--- src/rtl/lif_neuron_multi_if.sv ---
// Bus bundle for lif_neuron_multi.
// master: drives step enable, spikes and weight writes; samples neuron outputs.
// slave : the neuron itself.
//   en      step enable
//   spk_in  one spike bit per synapse
//   w_wr    weight write strobe; w_addr / w_data select index and signed value
//   spike   one-cycle fire pulse
//   v_mem   membrane potential
//   refr    refractory indicator
//   led0    stretched spike indicator
interface lif_neuron_multi_if #(
  parameter int unsigned N_IN = 4,
  parameter int unsigned V_W  = 32,
  parameter int unsigned W_W  = 8
);
  localparam int unsigned AW = (N_IN > 1) ? $clog2(N_IN) : 1;

  logic                  en;
  logic [N_IN-1:0]       spk_in;
  logic                  w_wr;
  logic [AW-1:0]         w_addr;
  logic signed [W_W-1:0] w_data;
  logic                  spike;
  logic [V_W-1:0]        v_mem;
  logic                  refr;
  logic                  led0;

  modport master (
    output en, spk_in, w_wr, w_addr, w_data,
    input  spike, v_mem, refr, led0
  );

  modport slave (
    input  en, spk_in, w_wr, w_addr, w_data,
    output spike, v_mem, refr, led0
  );
endinterface

--- src/rtl/lif_neuron_multi.sv ---
// Leaky integrate-and-fire neuron with N_IN weighted spike inputs.
// Leak is v >> LEAK_SHIFT per enabled step; membrane saturates to
// [0, 2^(V_W-1)-1]; crossing V_TH emits a one-cycle spike, resets the
// membrane to V_RST and holds it there for T_REF enabled steps.
// led0 stretches each spike over LED_HOLD free-running cycles.
// Ports: clk, rst (sync, active-high), bus (lif_neuron_multi_if.slave).
// All outputs come straight from flops.
module lif_neuron_multi #(
  parameter int unsigned N_IN       = 4,
  parameter int unsigned V_W        = 32,
  parameter int unsigned W_W        = 8,
  parameter int unsigned LEAK_SHIFT = 4,
  parameter int unsigned V_TH       = 1000,
  parameter int unsigned V_RST      = 0,
  parameter int unsigned T_REF      = 5,
  parameter int unsigned LED_HOLD   = 4
) (
  input  logic               clk,
  input  logic               rst,
  lif_neuron_multi_if.slave  bus
);

  localparam int unsigned AW = (N_IN > 1) ? $clog2(N_IN) : 1;
  // Wide enough that v + sum of N_IN weights never wraps before clamping.
  localparam int unsigned SW = V_W + W_W + AW + 1;
  localparam int unsigned RW = (T_REF > 0) ? $clog2(T_REF + 1) : 1;
  localparam int unsigned LW = (LED_HOLD > 0) ? $clog2(LED_HOLD + 1) : 1;

  localparam logic signed [SW-1:0] V_CEIL = SW'({1'b0, {(V_W-1){1'b1}}});
  localparam logic signed [SW-1:0] V_TH_S = SW'(V_TH);

  logic [V_W-1:0]        v_q,       v_d;
  logic                  spike_q,   spike_d;
  logic                  refr_q,    refr_d;
  logic                  led0_q,    led0_d;
  logic [RW-1:0]         ref_cnt_q, ref_cnt_d;
  logic [LW-1:0]         led_cnt_q, led_cnt_d;
  logic signed [W_W-1:0] w_q [N_IN];
  logic signed [W_W-1:0] w_d [N_IN];

  logic signed [SW-1:0]  i_sum;
  logic signed [SW-1:0]  v_ext;
  logic signed [SW-1:0]  v_raw;
  logic signed [SW-1:0]  v_clamp;

  // Synaptic current, leak and saturation for the current step.
  always_comb begin
    i_sum = '0;
    for (int i = 0; i < int'(N_IN); i++) begin
      if (bus.spk_in[i]) begin
        i_sum = i_sum + SW'(w_q[i]);
      end
    end
    v_ext = SW'(v_q);
    v_raw = v_ext - (v_ext >>> LEAK_SHIFT) + i_sum;
    if (v_raw < 0) begin
      v_clamp = '0;
    end else if (v_raw > V_CEIL) begin
      v_clamp = V_CEIL;
    end else begin
      v_clamp = v_raw;
    end
  end

  // Next-state: refractory countdown, fire decision, LED stretch, weight writes.
  always_comb begin
    v_d       = v_q;
    spike_d   = 1'b0;
    ref_cnt_d = ref_cnt_q;
    led_cnt_d = (led_cnt_q != '0) ? led_cnt_q - LW'(1) : led_cnt_q;
    for (int i = 0; i < int'(N_IN); i++) begin
      w_d[i] = w_q[i];
    end

    if (bus.en) begin
      if (ref_cnt_q != '0) begin
        // Refractory step: inputs ignored, membrane pinned at rest.
        ref_cnt_d = ref_cnt_q - RW'(1);
        v_d       = V_W'(V_RST);
      end else if (v_clamp >= V_TH_S) begin
        v_d       = V_W'(V_RST);
        spike_d   = 1'b1;
        ref_cnt_d = RW'(T_REF);
        led_cnt_d = LW'(LED_HOLD);
      end else begin
        v_d = V_W'(v_clamp);
      end
    end

    // Written weight takes effect from the next step.
    if (bus.w_wr && (32'(bus.w_addr) < N_IN)) begin
      w_d[bus.w_addr] = bus.w_data;
    end

    refr_d = (ref_cnt_d != '0);
    led0_d = (led_cnt_d != '0);
  end

  // State registers; reset also restores unit weights.
  always_ff @(posedge clk) begin
    if (rst) begin
      v_q       <= '0;
      spike_q   <= 1'b0;
      refr_q    <= 1'b0;
      led0_q    <= 1'b0;
      ref_cnt_q <= '0;
      led_cnt_q <= '0;
      for (int i = 0; i < int'(N_IN); i++) begin
        w_q[i] <= W_W'(1);
      end
    end else begin
      v_q       <= v_d;
      spike_q   <= spike_d;
      refr_q    <= refr_d;
      led0_q    <= led0_d;
      ref_cnt_q <= ref_cnt_d;
      led_cnt_q <= led_cnt_d;
      for (int i = 0; i < int'(N_IN); i++) begin
        w_q[i] <= w_d[i];
      end
    end
  end

  assign bus.spike = spike_q;
  assign bus.v_mem = v_q;
  assign bus.refr  = refr_q;
  assign bus.led0  = led0_q;

endmodule

--- src/flat_wrapper.sv ---
// flat-port wrapper written by rule: the top's interface ports become plain ports
module lif_neuron_multi_flat 
#(
  parameter int unsigned N_IN       = 4,
  parameter int unsigned V_W        = 32,
  parameter int unsigned W_W        = 8,
  parameter int unsigned LEAK_SHIFT = 4,
  parameter int unsigned V_TH       = 1000,
  parameter int unsigned V_RST      = 0,
  parameter int unsigned T_REF      = 5,
  parameter int unsigned LED_HOLD   = 4
)
  (clk, rst, bus_en, bus_spk_in, bus_w_wr, bus_w_addr, bus_w_data, bus_spike, bus_v_mem, bus_refr, bus_led0);
  lif_neuron_multi_if #(.N_IN(N_IN), .V_W(V_W), .W_W(W_W)) bus_i ();
  input  logic clk;
  input  logic rst;
  input wire logic [$bits(bus_i.en)-1:0] bus_en;
  input wire logic [$bits(bus_i.spk_in)-1:0] bus_spk_in;
  input wire logic [$bits(bus_i.w_wr)-1:0] bus_w_wr;
  input wire logic [$bits(bus_i.w_addr)-1:0] bus_w_addr;
  input wire logic [$bits(bus_i.w_data)-1:0] bus_w_data;
  output wire logic [$bits(bus_i.spike)-1:0] bus_spike;
  output wire logic [$bits(bus_i.v_mem)-1:0] bus_v_mem;
  output wire logic [$bits(bus_i.refr)-1:0] bus_refr;
  output wire logic [$bits(bus_i.led0)-1:0] bus_led0;
  assign bus_i.en = bus_en;
  assign bus_i.spk_in = bus_spk_in;
  assign bus_i.w_wr = bus_w_wr;
  assign bus_i.w_addr = bus_w_addr;
  assign bus_i.w_data = bus_w_data;
  assign bus_spike = bus_i.spike;
  assign bus_v_mem = bus_i.v_mem;
  assign bus_refr = bus_i.refr;
  assign bus_led0 = bus_i.led0;
  lif_neuron_multi #(.N_IN(N_IN), .V_W(V_W), .W_W(W_W), .LEAK_SHIFT(LEAK_SHIFT), .V_TH(V_TH), .V_RST(V_RST), .T_REF(T_REF), .LED_HOLD(LED_HOLD)) u_core (.clk(clk), .rst(rst), .bus(bus_i));
endmodule
--- config.mk ---
export PLATFORM = asap7
export DESIGN_NAME = lif_neuron_multi_flat
export DESIGN_NICKNAME = d
export VERILOG_FILES = /design/src/rtl/lif_neuron_multi_if.sv /design/src/rtl/lif_neuron_multi.sv /design/src/flat_wrapper.sv
export SDC_FILE = /design/constraint.sdc
export NUM_CORES = 1
export LEC_CHECK = 0
export ABC_CLOCK_PERIOD_IN_PS = 805
export BUFFER_PORTS_ARGS = -buffer_cell BUFx2_ASAP7_75t_R
export CAP_MARGIN = 20
export CORE_MARGIN = 2
export CORE_UTILIZATION = 40
export CORNER = BC
export DETAILED_ROUTE_END_ITERATION = 12
export GPL_ROUTABILITY_DRIVEN = 0
export GPL_TIMING_DRIVEN = 0
export PLACE_DENSITY = 0.62
export SLEW_MARGIN = 5
export SYNTH_ARGS = -nofsm -noshare
export SYNTH_HDL_FRONTEND = slang
export SYNTH_SLANG_ARGS = --single-unit
--- constraint.sdc ---
# times in ps, capacitances in fF
create_clock -name clk -period 805 [get_ports clk]
set_input_delay 0 -clock clk [delete_from_list [all_inputs] [get_ports clk]]
set_output_delay 0 -clock clk [all_outputs]
set_load 2 [all_outputs]
==> After elaboration in Yosys (flattened, before gate mapping) <==
Memory sizes are Yosys's and may differ from the RTL's.
Index checks and enable logic that the tools add are counted.
{ "op_classes": {"reduce_logical": 6, "add_sub_neg": 7, "n_mux": 27, "order_cmp": 5, "bitwise": 6} }
{ "ops": {"columns": ["operator", "n"], "rows": [
  ["$mux 43", 6],
  ["$add 43x8->43", 3],
  ["$mux 32", 3],
  ["$add 43x43->43", 1],
  ["$ge 43x11->1 const B", 1],
  ["$gt 43x32->1 const B", 1],
  ["$lt 43x1->1 const B", 1],
  ["$mux 8", 5],
  ["$sub 32x28->33", 1],
  ["$bwmux 32", 1],
  ["$mux 3", 7],
  ["$demux 8 s2", 1],
  ["$reduce_bool 3->1", 4],
  ["$sub 3x1->3 const B", 2],
  ["$mux 1", 4],
  ["$or 1x1->1", 4],
  ["$ge 3x3->1 const B", 1],
  ["$lt 3x1->1 const B", 1],
  ["$not 2->3", 1],
  ["$reduce_or 3->1", 1],
  ["$logic_and 1x1->1", 1],
  ["$not 1->1", 1]
]} }
{ "totals": {"regBits": 41, "n_memories": 1, "out_inout_bits": 35, "word_cells": 58, "ramBits": 32} }
{ "memory_table": {"columns": ["name", "words", "width", "rd", "rd_ports_with_merged_regs", "write_ports", "line_no", "text"], "rows": [
  ["u_core.w_q", 4, 8, 4, 0, 4, "lif_neuron_multi.sv:38", "logic signed [W_W-1:0] w_q [N_IN];"]
]} }

==> Depth between registers and ports, before layout <==
Gate-level depths: netlist of run 1.
An unclocked memory read counts as a cell.
{ "depth": {"ltp_word": 17, "mapped_depth": 30} }

==> Least setup slack after synthesis of run 1 <==
No wires, ideal clock.
{ "synth_path": {"path_kind": "register to register", "start": "mem u_core.w_q[1][0]", "end": "reg u_core.v_q[0], in the netlist u_core.bus.v_mem[0]", "arrival_ps": 649.1, "path_slack_ps": 140.7, "path_stages_with_launch": 27, "setup_ps": 15.1, "n_path_buf": 1, "cell_sequence": "DFFHQNx1 -> OR3x1 -> FAx1 -> AO21x1 -> INVx1 -> FAx1 -> FAx1 -> NAND2x1 -> OA21x2 -> FAx1 -> INVx1 -> AND3x1 -> AO211x2 -> AND3x1 -> OR5x1 -> AND4x1 -> AND4x1 -> XNOR2x2 -> MAJx2 -> MAJx2 -> OAI21x1 -> AOI211x1 -> AO211x2 -> NOR2x1 -> BUFx2 -> OA211x2 -> OA31x2"} }
{ "synth_lines": {"columns": ["item", "line_no", "text"], "rows": [
  ["from (decl)", "lif_neuron_multi.sv:38", null],
  ["to (signal assigned)", "lif_neuron_multi.sv:112", "v_q <= v_d;"],
  ["to (decl)", "lif_neuron_multi.sv:32", "logic [V_W-1:0] v_q, v_d;"]
]} }

==> implementation parameters, run 1 <==
Parameter                              Value

Run status
  Run status    finished clean

Power
  Largest voltage drop on the vdd net    1700 uV
  Power per standard cell area    5270 mW/mm2
  Reported leakage power    67.6 nW

Clocking
  Root buf cell    BUFx4_ASAP7_75t_R
  Setup Fix Bufs, Post-CTS    0
  H-Tree Level Count    2
  Clock transition at the registers of the reported paths    26 ps
  TritonCTS buffer count    5
  Worst-skew pair later-pin latency    47 ps
  CTS tree    done
  Maximum clock insertion buffer count    2
  TritonCTS sink count    51

Synthesis
  FFs w/ async S/R, synth    0%
  Mean instance size in the synthesized netlist    0.117 um2
  Count of cell types in the netlist    55
  Instance count of the mapped netlist    762
  Syn. warnings    1
  Synth top area cells    DFFHQNx1_ASAP7_75t_R (17%), OA211x2_ASAP7_75t_R (7.3%), NAND2x1_ASAP7_75t_R (6.7%)
  Post-synthesis instance area    89.4 um2
  Main synth FF type    DFFHQNx1_ASAP7_75t_R
  Top cells by count, synth    INVx1_ASAP7_75t_R (74), NAND2x1_ASAP7_75t_R (68), OA211x2_ASAP7_75t_R (56)
  Top-count cell post-synth    INVx1_ASAP7_75t_R
  Number of register bits inferred by synthesis    51
  Portion of the post-synthesis area used by sequential elements    16.6%
  Post-synth top area share    16.6%
  Largest area contributor in the netlist    DFFHQNx1_ASAP7_75t_R

Min path
  Beginning of the worst hold path    bus_w_data[3]
  Worst Hold Path EP    u_core.w_q[0][3]$_SDFFE_PP0P_
  Hold Crit Class    in -> reg
  Cell count of the worst hold path    4

Timing
  Setup repair after global routing missed its margin    false
  Hold Violations, Final    0
  Total negative setup slack    0 ps
  Count of final max-slew check failures    0
  Worst hold-check slack    0.499 ps
  Worst-case setup margin in the final layout    70.9 ps
  Final Critical Period    734 ps
  Maximum clock skew at final layout    4.54 ps
  Final cycle utilization of the critical path    91.2%
  Final setup violation count    0
  Worst slew margin    70.7%
  Highest clock rate    1360 MHz
  Slew at the pin closest to its max-slew limit    93.8 ps

Worst setup path
  Startpoint type of the worst setup path    flip-flop
  Most used cell, CP    FAx1_ASAP7_75t_R
  Endpoint arrival time on the critical path    772 ps
  Endpoint required time on the critical path    843 ps
  Depth of the worst register-to-register path    26
  Crit path kind    reg -> reg
  Delay of the slowest cell on the worst path    70 ps
  First element of the critical path    u_core.w_q[1][0]$_SDFFE_PP1P_
  Setup slack, reg-to-reg    71 ps
  Maximum fanout encountered on the critical timing path    10
  R2R Path End    u_core.bus.v_mem[0]$_SDFFE_PP0P_
  Slowest cell on crit path    FAx1_ASAP7_75t_R
  Endpoint type of the worst setup path    flip-flop
  Source of the worst register-to-register timing path    u_core.w_q[1][0]$_SDFFE_PP1P_

Routing
  Avg Vias per Cell    7.32
  Iteration count of the initial detailed-routing pass    4
  Routed len/inst    1.99 um
  Initial DRC count    197
  Overall via count from detail_route    6993
  Final antenna-violating net count    0
  Drt drc    0
  Total detailed-routing wirelength    1.90 mm

Global routing
  Maximum number of pins on one net before global-route repair    18
  First-pass GRT wire length    3.01 mm
  Remaining global-route overflow    0
  Via count of the first global-routing pass    6079
  GRT Util Overall    6.17%

Floorplan
  Floorplan die height    18.9 um
  Placement row count    54
  Top-Level Pins    53
  Die area    359 um2
  Initial standard-cell utilization of the core    41.3%
  Horizontal die dimension    18.9 um
  Core footprint    217 um2

Finish
  Share of layout cells above drive strength 1    43.9%
  Antenna diode count    0
  Count of fill cells added during filler insertion    1185
  Synth-to-Final Area Change    10.2%
  Number of nets at the end of the flow    877

Place
  HPWL Detailed    1.55 mm
  Number of buffers added on ports    28
  Placement Setup Slack    68.5 ps

Job
  Number of max-cap violations    0
==> placed cells by master, fill, tap and decap left out, types with 5 or more instances in the layout <==
cell type,count
AND2x2_ASAP7_75t_R,32
AND3x1_ASAP7_75t_R,37
AND4x1_ASAP7_75t_R,15
AND5x1_ASAP7_75t_R,9
AO211x2_ASAP7_75t_R,9
AO21x1_ASAP7_75t_R,34
AO221x1_ASAP7_75t_R,11
AO22x1_ASAP7_75t_R,5
AOI211x1_ASAP7_75t_R,7
AOI21x1_ASAP7_75t_R,14
BUFx2_ASAP7_75t_R,110
BUFx3_ASAP7_75t_R,6
BUFx4_ASAP7_75t_R,7
DFFHQNx1_ASAP7_75t_R,51
FAx1_ASAP7_75t_R,13
INVx1_ASAP7_75t_R,74
MAJx2_ASAP7_75t_R,23
NAND2x1_ASAP7_75t_R,68
NAND3x1_ASAP7_75t_R,13
NOR2x1_ASAP7_75t_R,27
NOR3x1_ASAP7_75t_R,9
OA211x2_ASAP7_75t_R,56
OA21x2_ASAP7_75t_R,39
OAI21x1_ASAP7_75t_R,10
OR2x2_ASAP7_75t_R,19
OR3x1_ASAP7_75t_R,28
OR4x1_ASAP7_75t_R,10
OR5x1_ASAP7_75t_R,8
TIELOx1_ASAP7_75t_R,22
XNOR2x2_ASAP7_75t_R,30
XOR2x2_ASAP7_75t_R,7
==> sequential cells by signal (all words and copies together), names as in the netlist <==
| signal | flops |
|---|---|
| u_core.w_q | 32 |
| u_core.bus.v_mem | 10 |
| u_core.led_cnt_q | 3 |
| u_core.ref_cnt_q | 3 |
| u_core.bus.led0 | 1 |
| u_core.bus.refr | 1 |
| u_core.bus.spike | 1 |
==> worst max-delay path: cells and delay by family, from the launching register on <==
kind	cells	cell delay (ps)
xor gates and xnor gates	1	28
and+or+nand+nor	8	165
AOI/OAI and AO/OA	8	179
buffers and inverters	3	61
adders and majority gates	6	235
DFF	1	49
==> how the worst max path moves through the flow <==
stage	to	slack, ps	cells past startpoint
2_1_floorplan	u_core.bus.v_mem[0]$_SDFFE_PP0P_	141	26
4_1_cts	u_core.bus.v_mem[0]$_SDFFE_PP0P_	76	26
3_3_place_gp	u_core.bus.v_mem[0]$_SDFFE_PP0P_	69	29
5_1_grt	u_core.bus.v_mem[0]$_SDFFE_PP0P_	49	26
6_report	u_core.bus.v_mem[0]$_SDFFE_PP0P_	71	26
3_5_place_dp	u_core.bus.v_mem[0]$_SDFFE_PP0P_	69	29
==> what timing repair did <==
action                                 4_1_cts  5_1_grt
hold buffers                                28        0
setup endpoints to repair                    0        0
resized for setup                            0        0
endpoints found under the hold margin       39        0
==> power breakdown <==
group | switching (mW) | total [mW] | leakage, nW | internal (mW)
clock | 0.0364 | 0.0624 | 0.805 | 0.0259
combinational | 0.169 | 0.337 | 58.6 | 0.168
sequential | 0.00948 | 0.120 | 8.19 | 0.111
==> layer usage <==
metal | wire length (um) | global-route usage [%] | vias to the layer above
M7 | 0 | 0 | -
M6 | 0 | 0 | 0
M5 | 43 | 1.07 | 0
M4 | 109 | 1.07 | 42
M3 | 947 | 12.9 | 285
M2 | 799 | 14.7 | 3859
M1 | - | - | 2807
==> per-stage QoR <==
step	utilization (%)	std cells	total power, mW	area [um2]
3_3_place_gp	44.1	919	0.456	95.5
5_1_grt	45.5	955	0.536	98.5
4_1_cts	45.5	955	0.519	98.5
2_1_floorplan	-	783	0.422	90.3
3_5_place_dp	44.1	919	0.456	95.5
6_report	45.5	955	0.519	98.5
==> area by class of cell <==
class | instances | area, um2 | share of cell area (%)
Buffer | 67 | 5.31 | 5.39
Multi-Input combinational cell | 567 | 65.8 | 66.8
Clock buffer | 6 | 0.744 | 0.755
Tie cell | 22 | 0.962 | 0.977
Tap cell | 108 | 3.15 | 3.20
Timing Repair Buffer | 56 | 4.08 | 4.14
Sequential cell | 51 | 14.9 | 15.1
Inverter | 76 | 3.37 | 3.42
Clock inverter | 2 | 0.233 | 0.237
==> logic make-up (layout without fill, tap and decap cells) <==
group                    Yosys count  count (layout)  share of synthesized area, %
adder cells (fa/ha/maj)           36              36                          6.35
XOR/XNOR                          40              40                          7.23
buffers and inverters            143             207                          9.71
AND/OR/NAND/NOR                  287             287                          31.8
other                              1              22                        0.0489
AO/OA/AOI/OAI                    204             204                          28.2
flip-flops                        51              51                          16.6
Note: power is estimated with default switching activity, not from simulation.
==> run 2: changes to the inputs <==
Settings changed: CORE_UTILIZATION 40 to 30, PLACE_DENSITY 0.62 to 0.51, SLEW_MARGIN 5 to 0.
==> implementation parameters, run 2 (synthesis gave the netlist of run 1 again) <==
Parameter                              Value

Floorplan
  Die area    452 um2 (+26%)
  Horizontal die dimension    21.3 um (+12%)
  Top-Level Pins    53 (unchanged)
  Core footprint    292 um2 (+35%)
  Placement row count    63 (+17%)
  Initial standard-cell utilization of the core    30.6% (-11 points)
  Floorplan die height    21.3 um (+12%)

Power
  Clock power share    14.6% (+2.6 points)
  Switch share    40.3% (-1.1 points)
  Portion of total power attributed to combinational logic    63.0% (-1.8 points)
  Switching pwr    216 uW (+0.80%)
  Sequential cell fraction of total power    22.4% (-0.8 points)
  Reported leakage power    68.3 nW (+1.1%)
  Largest voltage drop on the vdd net    2410 uV (+42%)
  Cell-internal power    321 uW (+5.3%)
  Power per standard cell area    5370 mW/mm2 (+1.8%)

Routing
  M4 routed WL    126 um (+16%)
  Drt drc    0 (unchanged)
  Final antenna-violating net count    0 (unchanged)
  Overall via count from detail_route    6941 (-0.74%)
  Total detailed-routing wirelength    2.09 mm (+9.8%)
  Initial DRC count    123 (-38%)
  Sum of routed wire segments on M2    901 um (+13%)
  Routed len/inst    2.13 um (+7.0%)
  M3 wirelength from detailed routing    1.02 mm (+8.1%)
  Iteration count of the initial detailed-routing pass    4 (unchanged)
  Avg Vias per Cell    7.08 (-3.3%)

Global routing
  Maximum number of pins on one net before global-route repair    18 (unchanged)
  First-pass GRT wire length    3.32 mm (+10%)
  Via count of the first global-routing pass    6343 (+4.3%)
  GRT Util Overall    5.50% (-0.67 points)
  Remaining global-route overflow    0 (unchanged)

Worst setup path
  Most used cell, CP    FAx1_ASAP7_75t_R
  Source of the worst register-to-register timing path    u_core.w_q[1][0]$_SDFFE_PP1P_
  Delay of the slowest cell on the worst path    73 ps (+3 ps)
  Setup slack, reg-to-reg    65 ps (-5 ps)
  Startpoint type of the worst setup path    flip-flop
  Number of cells on the critical path    26 (unchanged)
  R2R Path End    u_core.bus.v_mem[0]$_SDFFE_PP0P_
  Endpoint type of the worst setup path    flip-flop
  Endpoint required time on the critical path    844 ps (about the same)
  Endpoint arrival time on the critical path    779 ps (+6 ps)
  Maximum fanout encountered on the critical timing path    10 (unchanged)
  Number of buffer and inverter stages on the critical path    3 (unchanged)
  Depth of the worst register-to-register path    26 (unchanged)
  Crit path kind    reg -> reg
  Slowest cell on crit path    FAx1_ASAP7_75t_R
  Worst path top cell family by delay    adder cells

Timing
  Worst-case setup margin in the final layout    65.5 ps (-5.41 ps)
  Final cycle utilization of the critical path    91.9% (+0.67 points)
  Total negative setup slack    0 ps (unchanged)
  Hold Violations, Final    0 (unchanged)
  Worst slew margin    69.7% (-0.98 points)
  Highest clock rate    1350 MHz (-0.73%)
  Final setup violation count    0 (unchanged)
  Maximum clock skew at final layout    5.47 ps (+0.934 ps)
  Final Critical Period    740 ps (+5.41 ps)
  Setup repair after global routing missed its margin    false
  Count of final max-slew check failures    0 (unchanged)
  Slew at the pin closest to its max-slew limit    97.0 ps (+3.15 ps)

Finish
  Number of nets at the end of the flow    884 (+0.80%)
  Most common cell after layout, fill and taps aside    BUFx2_ASAP7_75t_R
  Number of flip-flops under the largest register name    32 (unchanged)
  Most frequent cells in the layout    BUFx2_ASAP7_75t_R (117), INVx1_ASAP7_75t_R (74), NAND2x1_ASAP7_75t_R (68)
  Share of layout cells above drive strength 1    44.4% (+0.46 points)
  Final instance area    100 um2 (+1.6%)
  Antenna diode count    0 (unchanged)
  Register bank with the most flops    u_core.w_q
  Core occupancy in the finished layout    34.3% (-11 points)
  Synth-to-Final Area Change    12.0%
  Fin cells    980 (+2.6%)

Place
  HPWL Detailed    1.71 mm (+11%)
  Placed Instance Area    96.0 um2 (+0.55%)
  Cell count after placement    937 (+2.0%)
  Number of buffers added on ports    28 (unchanged)
  Placement Setup Slack    57.1 ps (-11.5 ps)

Clocking
  Root buf cell    BUFx4_ASAP7_75t_R
  Clock transition at the registers of the reported paths    22 ps (-4 ps)
  Worst-skew pair later-pin latency    49 ps (+2 ps)
  Post-cts resize count    0 (unchanged)
  TritonCTS sink count    51 (unchanged)
  H-Tree Level Count    2 (unchanged)
  TritonCTS buffer count    5 (unchanged)
  CTS tree    done
  Maximum clock insertion buffer count    2 (unchanged)

Min path
  Hold Crit Class    in -> reg
  Beginning of the worst hold path    rst
  Cell count of the worst hold path    5 (+1)
  Worst Hold Path EP    u_core.led_cnt_q[2]$_SDFF_PP0_

Job
  Number of max-cap violations    0 (unchanged)

Run status
  Run status    finished clean
-- run 2: worst reg2reg max path, stage by stage, from the launching register on --
cell and delay, ps:
DFFHQNx1_ASAP7_75t_R 48, OR3x1_ASAP7_75t_R 30, FAx1_ASAP7_75t_R 60, AO21x1_ASAP7_75t_R 22, INVx1_ASAP7_75t_R 13, FAx1_ASAP7_75t_R 30
FAx1_ASAP7_75t_R 74, NAND2x1_ASAP7_75t_R 12, OA21x2_ASAP7_75t_R 22, FAx1_ASAP7_75t_R 34, INVx1_ASAP7_75t_R 27, AND3x1_ASAP7_75t_R 23
AO211x2_ASAP7_75t_R 23, AND3x1_ASAP7_75t_R 20, OR5x1_ASAP7_75t_R 17, AND4x1_ASAP7_75t_R 20, AND4x1_ASAP7_75t_R 29, XNOR2x2_ASAP7_75t_R 29
MAJx2_ASAP7_75t_R 21, MAJx2_ASAP7_75t_R 25, OAI21x1_ASAP7_75t_R 22, AOI211x1_ASAP7_75t_R 21, AO211x2_ASAP7_75t_R 29, NOR2x1_ASAP7_75t_R 16
BUFx2_ASAP7_75t_R 24, OA211x2_ASAP7_75t_R 24, OA31x2_ASAP7_75t_R 20
-- run 2: what timing repair did --
item                                    in CTS  in global routing
hold buffers                                35                  0
hold endpoints to repair                    39                  0
endpoints found under the setup margin       0                  0
setup buffers                                0                  0
-- run 2: worst max path at each step --
stage                                             start  slack [ps]                               end
after global routing      u_core.w_q[1][0]$_SDFFE_PP1P_          36  u_core.bus.v_mem[0]$_SDFFE_PP0P_
final                     u_core.w_q[1][0]$_SDFFE_PP1P_          65  u_core.bus.v_mem[0]$_SDFFE_PP0P_
after detailed placement                  bus_spk_in[0]          57  u_core.bus.v_mem[0]$_SDFFE_PP0P_
after global placement                    bus_spk_in[0]          55  u_core.bus.v_mem[0]$_SDFFE_PP0P_
after floorplan           u_core.w_q[1][0]$_SDFFE_PP1P_         141  u_core.bus.v_mem[0]$_SDFFE_PP0P_
after CTS                 u_core.w_q[1][0]$_SDFFE_PP1P_          66  u_core.bus.v_mem[0]$_SDFFE_PP0P_
-- run 2: metrics by stage --
step / hold slack, ps / power, mW
floorplan: 11.1 / 0.422
global placement: 27.9 / 0.459
detailed placement: 27.9 / 0.458
CTS: 4.34 / 0.539
global route: 5.41 / 0.558
finish: 6.08 / 0.537
-- run 2: final cells by class --
cell class / instances / area, um2
fillers: 1476 / 192
tie cells: 22 / 0.962
clock inverters: 1 / 0.350
multi-input cells: 567 / 65.8
repair buffers: 63 / 4.59
plain buffers: 67 / 5.31
inverters: 76 / 3.37
clock buffers: 7 / 1.18
flip-flops and latches: 51 / 14.9
well taps: 126 / 3.67
-- run 2: layer usage --
metal  share of wire [%]  vias to the layer above  global-route usage, %
M1                     -                     2820                      -
M2                    43                     3851                   13.2
M3                    49                      229                   11.2
M4                   6.0                       41                   1.33
M5                   1.6                        0                  0.748
M6                     0                        0                      0
M7                     0                        -                      0
-- run 2: power by group through the flow --
stage	clock, mW	combinational (mW)	sequential (mW)
6_report	0.0784	0.338	0.121
5_1_grt	0.0828	0.354	0.121
3_3_place_gp	0	0.335	0.124
3_5_place_dp	0	0.334	0.124
2_1_floorplan	0	0.299	0.123
4_1_cts	0.0795	0.339	0.121
==> run 3: changes to the inputs <==
Settings changed: CTS_BUF_LIST set to BUFx8_ASAP7_75t_R, GPL_ROUTABILITY_DRIVEN 0 to not set.
==> implementation parameters, run 3 (synthesis gave the netlist of run 1 again) <==
Parameter                              Value

Min path
  Worst Hold Path EP    u_core.led_cnt_q[2]$_SDFF_PP0_
  Hold Crit Class    in -> reg
  Cell count of the worst hold path    4 (-1)
  Beginning of the worst hold path    rst

Finish
  Antenna diode count    0 (unchanged)
  Final instance area    98.6 um2 (-1.5%)
  Number of flip-flops under the largest register name    32 (unchanged)
  Most frequent cells in the layout    BUFx2_ASAP7_75t_R (99), INVx1_ASAP7_75t_R (74), NAND2x1_ASAP7_75t_R (68)
  Count of fill cells added during filler insertion    1480 (+0.27%)
  Register bank with the most flops    u_core.w_q
  Multi-input gate area in the final layout    65.8 um2 (unchanged)
  Share of layout cells above drive strength 1    43.2% (-1.2 points)
  Synth-to-Final Area Change    10.3%
  Most common cell after layout, fill and taps aside    BUFx2_ASAP7_75t_R
  Number of nets at the end of the flow    866 (-2.0%)
  Sequential cell area in the final layout    14.9 um2 (unchanged)

Routing
  M3 wirelength from detailed routing    1.02 mm (-0.39%)
  Final antenna-violating net count    0 (unchanged)
  Routed len/inst    2.15 um (+1.1%)
  Total detailed-routing wirelength    2.07 mm (-0.77%)
  Iteration count of the initial detailed-routing pass    4 (unchanged)
  Drt drc    0 (unchanged)
  Overall via count from detail_route    6932 (-0.13%)
  M4 routed WL    128 um (+1.6%)
  Sum of routed wire segments on M2    886 um (-1.7%)
  Highest metal layer used by the detailed router    M5
  Avg Vias per Cell    7.21 (+1.7%)
  Initial DRC count    125 (+1.6%)

Worst setup path
  R2R Path End    u_core.bus.v_mem[0]$_SDFFE_PP0P_
  Source of the worst register-to-register timing path    u_core.w_q[1][0]$_SDFFE_PP1P_
  Worst path top cell family by delay    adder cells
  Endpoint required time on the critical path    837 ps (-7 ps)
  Crit path kind    reg -> reg
  Endpoint arrival time on the critical path    772 ps (-7 ps)
  Slowest cell on crit path    FAx1_ASAP7_75t_R
  Number of buffer and inverter stages on the critical path    3 (unchanged)
  Delay of the slowest cell on the worst path    73 ps (about the same)
  Startpoint type of the worst setup path    flip-flop
  Maximum fanout encountered on the critical timing path    10 (unchanged)
  Most used cell, CP    FAx1_ASAP7_75t_R
  Depth of the worst register-to-register path    26 (unchanged)
  Endpoint type of the worst setup path    flip-flop
  Setup slack, reg-to-reg    65 ps (about the same)

Global routing
  Via count of the first global-routing pass    6259 (-1.3%)
  First-pass GRT wire length    3.29 mm (-0.87%)
  GRT Util Overall    5.45% (-0.052 points)
  Remaining global-route overflow    0 (unchanged)
  Maximum number of pins on one net before global-route repair    18 (unchanged)

Clocking
  H-Tree Level Count    2 (unchanged)
  Maximum clock insertion buffer count    2 (unchanged)
  Setup Fix Bufs, Post-CTS    0 (unchanged)
  Clock transition at the registers of the reported paths    15 ps (-7 ps)
  CTS tree    done
  Post-cts resize count    0 (unchanged)
  Worst-skew pair later-pin latency    40 ps (-8 ps)
  Quantity of hold-fixing buffers added after cts    17 (-51%)
  TritonCTS buffer count    5 (unchanged)
  TritonCTS sink count    51 (unchanged)
  Root buf cell    BUFx8_ASAP7_75t_R

Timing
  Highest clock rate    1350 MHz (about the same)
  Maximum clock skew at final layout    3.38 ps (-2.09 ps)
  Final Critical Period    740 ps (+0.440 ps)
  Hold Violations, Final    0 (unchanged)
  Total negative setup slack    0 ps (unchanged)
  Worst slew margin    69.7% (about the same)
  Final cycle utilization of the critical path    91.9% (about the same)
  Setup repair after global routing missed its margin    false
  Final setup violation count    0 (unchanged)
  Worst-case setup margin in the final layout    65.0 ps (-0.440 ps)
  Slew at the pin closest to its max-slew limit    96.9 ps (-0.0650 ps)
  Count of final max-slew check failures    0 (unchanged)

Power
  Power per standard cell area    5330 mW/mm2 (-0.66%)
  Clock power share    13.1% (-1.5 points)
  Switch share    41.1% (+0.88 points)
  Largest voltage drop on the vdd net    2400 uV (-0.63%)
  Switching pwr    216 uW (about the same)
  Total power after layout    526 uW (-2.1%)
  Sequential cell fraction of total power    23.0% (+0.6 points)
  Cell-internal power    309 uW (-3.6%)
  Portion of total power attributed to combinational logic    63.9% (+0.9 points)
  Reported leakage power    67.2 nW (-1.6%)

Floorplan
  Horizontal die dimension    21.3 um (unchanged)
  Die area    452 um2 (unchanged)
  Placement row count    63 (unchanged)
  Core footprint    292 um2 (unchanged)
  Floorplan die height    21.3 um (unchanged)
  Top-Level Pins    53 (unchanged)
  Initial standard-cell utilization of the core    30.6% (unchanged)

Place
  Placed Instance Area    96.0 um2 (unchanged)
  HPWL Detailed    1.71 mm (unchanged)
  Number of buffers added on ports    28 (unchanged)
  Placement Setup Slack    57.1 ps (unchanged)
  Weighted congestion at the end of routability-driven global placement    0.546

Run status
  Run status    finished clean

Job
  Number of max-cap violations    0 (unchanged)
==> run 3: changes by cell type in the layout (fill, tap and decap cells not counted) <==
| cell | change |
|---|---|
| BUFx24_ASAP7_75t_R | -1 |
| INVx4_ASAP7_75t_R | +1 |
| BUFx4_ASAP7_75t_R | -5 |
| BUFx8_ASAP7_75t_R | +5 |
| BUFx12_ASAP7_75t_R | -1 |
| BUFx2_ASAP7_75t_R | -18 |
| INVx2_ASAP7_75t_R | +1 |
==> run 3: cell type report <==
class,count,area share (%)
sequential,51,15.1
tie,22,0.976
buffer,67,5.38
clock inverter,3,0.503
timing repair buffer,45,3.33
tap,126,3.73
multi-input combinational,567,66.7
clock buffer,5,0.887
inverter,76,3.42
==> run 3: metal layers <==
metal	vias up	GRT usage, %
M1	2785	-
M2	3850	13.1
M3	255	11.1
M4	42	1.20
M5	0	0.880
M6	0	0
M7	-	0
==> run 3: power groups by stage <==
stage	combinational (mW)	sequential, mW	clock (mW)
6_report	0.336	0.121	0.0689
5_1_grt	0.352	0.122	0.0730
4_1_cts	0.337	0.121	0.0700
3_5_place_dp	0.334	0.124	0
3_3_place_gp	0.335	0.124	0
2_1_floorplan	0.299	0.123	0
==> run 3: worst max-delay path by stage <==
stage | from | to | depth (start not counted)
floorplan | u_core.w_q[1][0]$_SDFFE_PP1P_ | u_core.bus.v_mem[0]$_SDFFE_PP0P_ | 26
global placement | bus_spk_in[0] | u_core.bus.v_mem[0]$_SDFFE_PP0P_ | 29
detailed placement | bus_spk_in[0] | u_core.bus.v_mem[0]$_SDFFE_PP0P_ | 29
CTS | u_core.w_q[1][0]$_SDFFE_PP1P_ | u_core.bus.v_mem[0]$_SDFFE_PP0P_ | 26
finish | u_core.w_q[1][0]$_SDFFE_PP1P_ | u_core.bus.v_mem[0]$_SDFFE_PP0P_ | 26
global route | u_core.w_q[1][0]$_SDFFE_PP1P_ | u_core.bus.v_mem[0]$_SDFFE_PP0P_ | 26
==> run 3: worst register-to-register path, delay by kind of cell, from the launching register on <==
family	cells	stage delay (ps)
compound gates	8	182
xor+xnor	1	29
fa+ha+maj	6	243
buf+inv	3	64
flops	1	46
simple gates	8	168
==> run 3: metrics by stage <==
| step | std cells | hold WS [ps] | util [%] |
|---|---|---|---|
| 2_1_floorplan | 783 | 11.1 | - |
| 3_3_place_gp | 937 | 27.9 | 32.9 |
| 3_5_place_dp | 937 | 27.9 | 32.9 |
| 4_1_cts | 962 | 2.08 | 33.8 |
| 5_1_grt | 962 | 3.93 | 33.8 |
| 6_report | 962 | 2.80 | 33.8 |
